--- src/rtl/ifetch_ctrl.sv ---
// Instruction-fetch sequencer: owns the fetch PC, addresses the combinational
// instruction ROM, and queues {PC, instruction, fault} entries in a circular
// prefetch FIFO for decode. Redirects flush the queue and restart fetch; the
// out-of-bounds sentinel word halts fetch until the next redirect or reset.
module ifetch_ctrl #(
  parameter logic [31:0] RESET_PC = 32'h00400000,
  parameter int unsigned DEPTH    = 4,
  parameter logic [31:0] OOB_WORD = 32'hDEADBEEF
) (
  input  logic                     clk,
  input  logic                     rst,
  output logic [31:0]              imem_a,
  input  logic [31:0]              imem_rd,
  input  logic                     redirect_valid,
  input  logic [31:0]              redirect_pc,
  input  logic                     out_ready,
  output logic                     out_valid,
  output logic [31:0]              out_instr,
  output logic [31:0]              out_pc,
  output logic                     out_fault,
  output logic                     halted,
  output logic [$clog2(DEPTH):0]   level
);

  localparam int unsigned AW = $clog2(DEPTH);
  localparam int unsigned LW = AW + 1;

  typedef enum logic {
    ST_RUN,
    ST_HALT
  } state_e;

  state_e          state_q, state_d;
  logic            halted_q, halted_d;
  logic [31:0]     fetch_pc_q, fetch_pc_d;
  logic [AW-1:0]   wr_ptr_q, wr_ptr_d;
  logic [AW-1:0]   rd_ptr_q, rd_ptr_d;
  logic [LW-1:0]   level_q, level_d;

  logic [31:0]     pc_mem_q    [DEPTH];
  logic [31:0]     instr_mem_q [DEPTH];
  logic [DEPTH-1:0] fault_mem_q;

  logic            is_oob;
  logic            pop_req;
  logic            deq;
  logic            can_enq;
  logic            push;
  logic            unused_pc_bits;

  // The low redirect bits are dropped: fetch is always word aligned.
  assign unused_pc_bits = ^redirect_pc[1:0];

  assign is_oob    = (imem_rd == OOB_WORD);
  assign out_valid = (level_q != '0);
  assign pop_req   = out_valid & out_ready;
  // A redirect suppresses both sides of the FIFO for its cycle.
  assign deq       = pop_req & ~redirect_valid;
  assign can_enq   = (level_q < LW'(DEPTH)) | pop_req;
  assign push      = (state_q == ST_RUN) & ~redirect_valid & can_enq;

  assign imem_a    = fetch_pc_q;
  assign out_pc    = out_valid ? pc_mem_q[rd_ptr_q]    : '0;
  assign out_instr = out_valid ? instr_mem_q[rd_ptr_q] : '0;
  assign out_fault = out_valid & fault_mem_q[rd_ptr_q];
  assign halted    = halted_q;
  assign level     = level_q;

  // Next-state: redirect flushes and reloads the PC; otherwise push/pop.
  always_comb begin
    state_d    = state_q;
    fetch_pc_d = fetch_pc_q;
    wr_ptr_d   = wr_ptr_q;
    rd_ptr_d   = rd_ptr_q;
    level_d    = level_q;
    if (redirect_valid) begin
      state_d    = ST_RUN;
      fetch_pc_d = {redirect_pc[31:2], 2'b00};
      wr_ptr_d   = '0;
      rd_ptr_d   = '0;
      level_d    = '0;
    end else begin
      if (push) begin
        wr_ptr_d = wr_ptr_q + AW'(1);
        if (is_oob) begin
          state_d = ST_HALT;
        end else begin
          fetch_pc_d = fetch_pc_q + 32'd4;
        end
      end
      if (deq) begin
        rd_ptr_d = rd_ptr_q + AW'(1);
      end
      if (push && !deq) begin
        level_d = level_q + LW'(1);
      end else if (deq && !push) begin
        level_d = level_q - LW'(1);
      end
    end
    halted_d = (state_d == ST_HALT);
  end

  // Control registers with synchronous reset.
  always_ff @(posedge clk) begin
    if (rst) begin
      state_q    <= ST_RUN;
      halted_q   <= 1'b0;
      fetch_pc_q <= RESET_PC;
      wr_ptr_q   <= '0;
      rd_ptr_q   <= '0;
      level_q    <= '0;
    end else begin
      state_q    <= state_d;
      halted_q   <= halted_d;
      fetch_pc_q <= fetch_pc_d;
      wr_ptr_q   <= wr_ptr_d;
      rd_ptr_q   <= rd_ptr_d;
      level_q    <= level_d;
    end
  end

  // FIFO storage; contents are only observed through valid entries.
  always_ff @(posedge clk) begin
    if (push) begin
      pc_mem_q[wr_ptr_q]    <= fetch_pc_q;
      instr_mem_q[wr_ptr_q] <= imem_rd;
      fault_mem_q[wr_ptr_q] <= is_oob;
    end
  end

endmodule

--- config.mk ---
export PLATFORM = asap7
export DESIGN_NAME = ifetch_ctrl
export DESIGN_NICKNAME = d
export VERILOG_FILES = /design/src/rtl/ifetch_ctrl.sv
export SDC_FILE = /design/constraint.sdc
export NUM_CORES = 1
export LEC_CHECK = 0
export ABC_AREA = 0
export BUFFER_PORTS_ARGS = -buffer_cell BUFx2_ASAP7_75t_R
export CAP_MARGIN = 0
export CORE_UTILIZATION = 25
export CORNER = WC
export DETAILED_ROUTE_END_ITERATION = 7
export PLACE_DENSITY = 0.5
export SYNTH_ARGS = -nofsm -noshare
export SYNTH_HDL_FRONTEND = slang
export SYNTH_SLANG_ARGS = --single-unit
--- constraint.sdc ---
# times in ps, capacitances in fF
create_clock -name clk -period 750 [get_ports clk]
set_clock_uncertainty 5 [all_clocks]
set_input_delay 150 -clock clk [delete_from_list [all_inputs] [get_ports clk]]
set_output_delay 150 -clock clk [all_outputs]
set_load 1 [all_outputs]
-- Yosys cells after proc, flatten, opt, wreduce, memory -nomap -nowiden
Memories as Yosys holds them, arrays and structs flattened. A register that Yosys moved wholly into a read port is not among the register bits.
Index checks and enable logic that the tools add are counted.
- memories kept: 2
- RAM bits: 256
- output and inout port bits: 102
- logic and storage cells: 59
- register bits after elaboration: 44
- bitwise operators: 9
- add/subtract/negate cells: 5
- equal/unequal tests: 2
- $lt $le $gt $ge: 4
- mux-type cells: 18
- reductions and logical operators: 12
- memory list (name ; words ; width ; read ports ; clocked after memory_dff ; wr ports ; line ; text):
    instr_mem_q ; 4 ; 32 ; 1 ; 1 ; 1 ; 41 ; logic [31:0] instr_mem_q [DEPTH];
    pc_mem_q ; 4 ; 32 ; 1 ; 1 ; 1 ; 40 ; logic [31:0] pc_mem_q [DEPTH];
- operators by type and width (cell ; count):
    two-way mux 32 bit ; 5
    adder 32 x 3 -> 32 bit (second input constant) ; 1
    == test 32 bit (second input constant) ; 1
    two-way mux 2 bit ; 4
    less-than comparator 2 x 3 -> 1 bit (second input constant) ; 2
    two-way mux 3 bit ; 2
    AND reduction 2 bit ; 3
    bitwise AND 1 bit ; 5
    adder 2 x 1 -> 2 bit (second input constant) ; 2
    bitwise mux 4 bit ; 1
    two-way mux 1 bit ; 4
    nonzero test 2 bit ; 2
    adder 3 x 1 -> 3 bit (second input constant) ; 1
    logical AND 1 bit ; 3
    less-than comparator 3 bit (second input constant) ; 1
    inverter 1 bit ; 3
    nonzero test 3 bit ; 1
    subtractor 3 x 1 -> 3 bit (second input constant) ; 1
    binary-select mux 1 bit (select 2 bit) ; 1
    demux 1 bit (select 2 bit) ; 1
    >= comparator 2 x 1 -> 1 bit (second input constant) ; 1
    logical NOT 1 bit ; 2
    != test 2 bit (second input constant) ; 1
    OR reduction 2 bit ; 1
    OR 1 bit ; 1

-- Depth between registers and ports, before layout
- depth in word-level cells: 8
- mapped depth: 9
- gate-level depth less buffers: 8

-- Worst setup path before layout
No wires, ideal clock.
- path kind: input to register
- from: input imem_rd[29]
- to: register fetch_pc_q[5], in the netlist imem_a[5]
- stages on the path: 8
- setup slack: 214.3 ps
- data arrival time: 503.2 ps
- path buffers: 2
- cells stage by stage: OR4x1 -> OR2x2 -> OR4x1 -> BUFx2 -> NAND2x1 -> OR3x1 -> OA211x2 -> BUFx2
- cells in the longest elaborated chain, start to end: 3
- ends and longest elaborated chain (element ; line ; text):
    start: declaration ; 13 ; input logic [31:0] imem_rd,
    == test 32 bit ; 54 ; assign is_oob = (imem_rd == OOB_WORD);
    != test 2 bit (no line) ; - ;
    AND reduction 2 bit (no line) ; - ;
    end signal: assignment ; 115 ; fetch_pc_q <= fetch_pc_d;
    end: declaration ; 35 ; logic [31:0] fetch_pc_q, fetch_pc_d;
No other way between the ends.
A chain may end at the register's enable or synchronous reset.

==> out/summary.json <==
{
  "setup_path": {
    "worstSetupEndpointType": "primary output",
    "arrival_time_at_the_worst_endpoint_ps": 554,
    "cp_data_required_time_ps": 595,
    "cp-start-kind": "flop",
    "setup.worst_path.class": "reg -> out",
    "critical_path_fanout_max": 27
  },
  "timing": {
    "setup_total_negative_slack_ps": 0,
    "final-setup-viol-count": 0,
    "final_hold_viol_count": 0,
    "post-route-period-util_pct": 94.5,
    "setup_repair_after_global_routing_missed_its_margin": "false",
    "max_freq_mhz": 1410,
    "period_minus_slack_ps": 709,
    "max_slew_margin_pct": 25.8,
    "finalMaxSlewViolations": 0,
    "tightest_slew_ps": 238
  },
  "yosys": {
    "mapped_cell_area_um2": 205,
    "ffs_w_async_s_r_synth_pct": 0,
    "yosysSeqAreaShare_pct": 41.6,
    "synthesized_netlist_cell_count": 1651,
    "netlist.top_cell.by_area": "DFFHQNx1",
    "flops_latches_synth": 292,
    "synth.top_cell.area_share_pct": 41.6,
    "synthDistinctLibCells": 32,
    "yosys_warnings": 1,
    "synthTopCellsByArea": "DFFHQNx1 (42%), OA21x2 (10%), NAND2x1 (8.5%)",
    "syn-mean-instance-area_um2": 0.124,
    "synthFlopType": "DFFHQNx1"
  },
  "pwr": {
    "post-layout-total-power_uw": 1100,
    "vdd.ir_drop.worst_v": 0.00137,
    "power_per_cell_area_mw_per_mm2": 4880,
    "cellLeakagePower_uw": 2.81
  },
  "routing": {
    "drt_first_pass_iters": 4,
    "drc": 0,
    "routed-via-count": 14600,
    "route.final.wire_length_mm": 5.32,
    "initialDrtViolationCount": 266,
    "via_per_inst": 7.24,
    "routed-wl-m3_mm": 2.42,
    "routed_antenna_nets": 0,
    "m4RoutedLength_um": 419,
    "drt-wirelength-per-cell_um": 2.64,
    "drt_m2_wl_mm": 2.32
  },
  "cells_and_area": {
    "layout_overhead_on_the_synthesized_area_pct": 10.7,
    "final_nets": 1803,
    "instances_no_fill": 2010,
    "final.fill_count": 3714,
    "post_route_cells_drive_above_1_share_pct": 39.6,
    "finalInstanceArea_um2": 226,
    "antennaDiodeCount": 0
  },
  "die": {
    "fp.dieArea_um2": 936,
    "fp.dieH_um": 30.6,
    "placementRows": 105,
    "core_region_area_um2": 810,
    "ios": 170,
    "floorplan.die.width_um": 30.6,
    "floorplan.initialDensity_pct": 25.3
  },
  "cts": {
    "ctsHoldBuffers": 0,
    "clock_sinks": 292,
    "cts_htree_levels": 1,
    "post_cts.resized_instances": 0,
    "cts.reportedPaths.clkPinSlew_ps": 24,
    "cts.repair_timing.setup_buffer_count": 0,
    "cts-buffers-inserted": 20,
    "clock_tree.root_cell": "BUFx8",
    "insertion_delay_ps": 131,
    "tritoncts": "done",
    "clk_path_buf_depth": 3
  },
  "run": {
    "timing.max_cap.violations": 0
  },
  "place": {
    "place_area_um2": 218,
    "place.detailed.hpwl_mm": 3.48,
    "io_buffer_count": 163,
    "gpl.final_weighted_congestion": 0.528,
    "placed_cells_incl_taps": 1975
  },
  "global_routing": {
    "total_congestion_overflow": 0,
    "global_route.usage.total_pct": 6.67,
    "number_of_global_route_vias_before_repair": 13100,
    "largest_net_degree_at_the_start_of_global_routing": 67,
    "wire_length_of_the_first_global_routing_pass_mm": 7.80
  },
  "hold_path": {
    "worstHoldPathType": "in -> reg"
  },
  "outcome": {
    "outcome": "finished, final reports clean"
  }
}
==> logic make-up (layout without fill, tap and decap cells) <==
logic type | count (synthesis) | count (layout) | share of synthesized area, %
DFF | 292 | 292 | 41.6
and+or+nand+nor | 518 | 518 | 22.5
adders and majority gates | 1 | 1 | 0.0998
xor gates and xnor gates | 12 | 12 | 0.962
AOI/OAI and AO/OA | 513 | 513 | 25.9
other | 1 | 4 | 0.0214
buffers and inverters | 314 | 407 | 8.80
==> state kept, by name, indices dropped and copies added (netlist names), named ones only <==
signal,count
level,3
fault_mem_q,4
imem_a,30
instr_mem_q,128
halted,1
rd_ptr_q,2
wr_ptr_q,2
pc_mem_q,120
==> layer usage <==
metal,part of all wire [%],GRT usage [%],vias up
M1,-,-,5655
M2,44,16.6,8088
M3,45,12.9,674
M4,7.9,1.62,135
M5,3.0,1.40,2
M6,0,0,0
M7,0,0,-
==> stage by stage <==
| step | setup WS [ps] | hold slack [ps] | utilization [%] |
|---|---|---|---|
| after floorplan | 214 | 82.7 | - |
| after global placement | 94.3 | 89.8 | 26.9 |
| after detailed placement | 96.1 | 91.3 | 26.9 |
| after CTS | 32.8 | 42.0 | 28.0 |
| after global routing | 14.8 | 40.8 | 28.0 |
| final | 41.4 | 49.3 | 28.0 |
==> critical path, stage by stage, from the launching register on <==
cell	delay (ps)
DFFHQNx3	132
BUFx6f	63
BUFx3	66
NAND2x1	18
OA211x2	54
OA21x2	43
BUFx2	33
==> cell usage after synthesis (2+ instances only) <==
| library cell | instances |
|---|---|
| XNOR2x2 | 9 |
| OR2x2 | 17 |
| INVx1 | 170 |
| OR4x1 | 20 |
| AND4x1 | 9 |
| AND3x1 | 15 |
| OAI21x1 | 11 |
| AND2x2 | 82 |
| AO21x1 | 143 |
| NAND2x1 | 199 |
| NOR2x1 | 83 |
| OA21x2 | 200 |
| OR5x1 | 5 |
| OA211x2 | 142 |
| AO32x1 | 3 |
| AO221x1 | 3 |
| XNOR2x1 | 3 |
| AOI21x1 | 5 |
| DFFHQNx1 | 292 |
| AOI211x1 | 3 |
| AO22x1 | 2 |
| BUFx2 | 142 |
| OR3x1 | 84 |
==> power breakdown <==
part           switching (uW)  internal [uW]  total [uW]
Combinational             113            155         270
Clock                     141            171         313
Sequential               42.3            478         521
==> placed cells by master, fill, tap and decap left out, types with 4 or more instances in the layout <==
cell	netlist	routed
AND2x2	82	82
OR3x1	84	84
BUFx6f	1	7
BUFx16f	0	18
INVx1	170	169
AND3x1	15	15
OR5x1	5	5
NAND2x1	199	199
NOR2x1	83	83
OR4x1	20	20
AND4x1	9	9
XNOR2x2	9	9
OA21x2	200	200
BUFx10	0	5
DFFHQNx1	292	289
BUFx5	0	6
TIELOx1	1	4
AOI21x1	5	5
OAI21x1	11	11
BUFx3	0	11
BUFx2	142	177
AO21x1	143	143
OA211x2	142	142
OR2x2	17	17
==> path summary, 6_finish.rpt <==
check / start / to / slack (ps) / depth (start not counted)
max: flop / out_pc[29] / 41 / 6
min: redirect_pc[19] / imem_a[19]$_SDFFE_PP0P_ / 49 / 3
max reg2reg: wr_ptr_q[1]$_SDFFE_PP0P_ / instr_mem_q[0][10]$_DFFE_PP_ / 193 / 5
min reg2reg: instr_mem_q[3][4]$_DFFE_PP_ / instr_mem_q[3][4]$_DFFE_PP_ / 92 / 2
==> area by class of cell <==
class | count | area, um2 | share of cell area [%]
clock inverter | 6 | 1.27 | 0.560
clock buffer | 29 | 7.67 | 3.39
sequential | 292 | 85.2 | 37.6
tap | 263 | 7.67 | 3.39
tie | 4 | 0.175 | 0.0773
inverter | 171 | 7.52 | 3.32
multi-input combinational | 1044 | 101 | 44.7
timing repair buffer | 201 | 15.6 | 6.88
No activity file was read; power rests on OpenSTA's default activity.
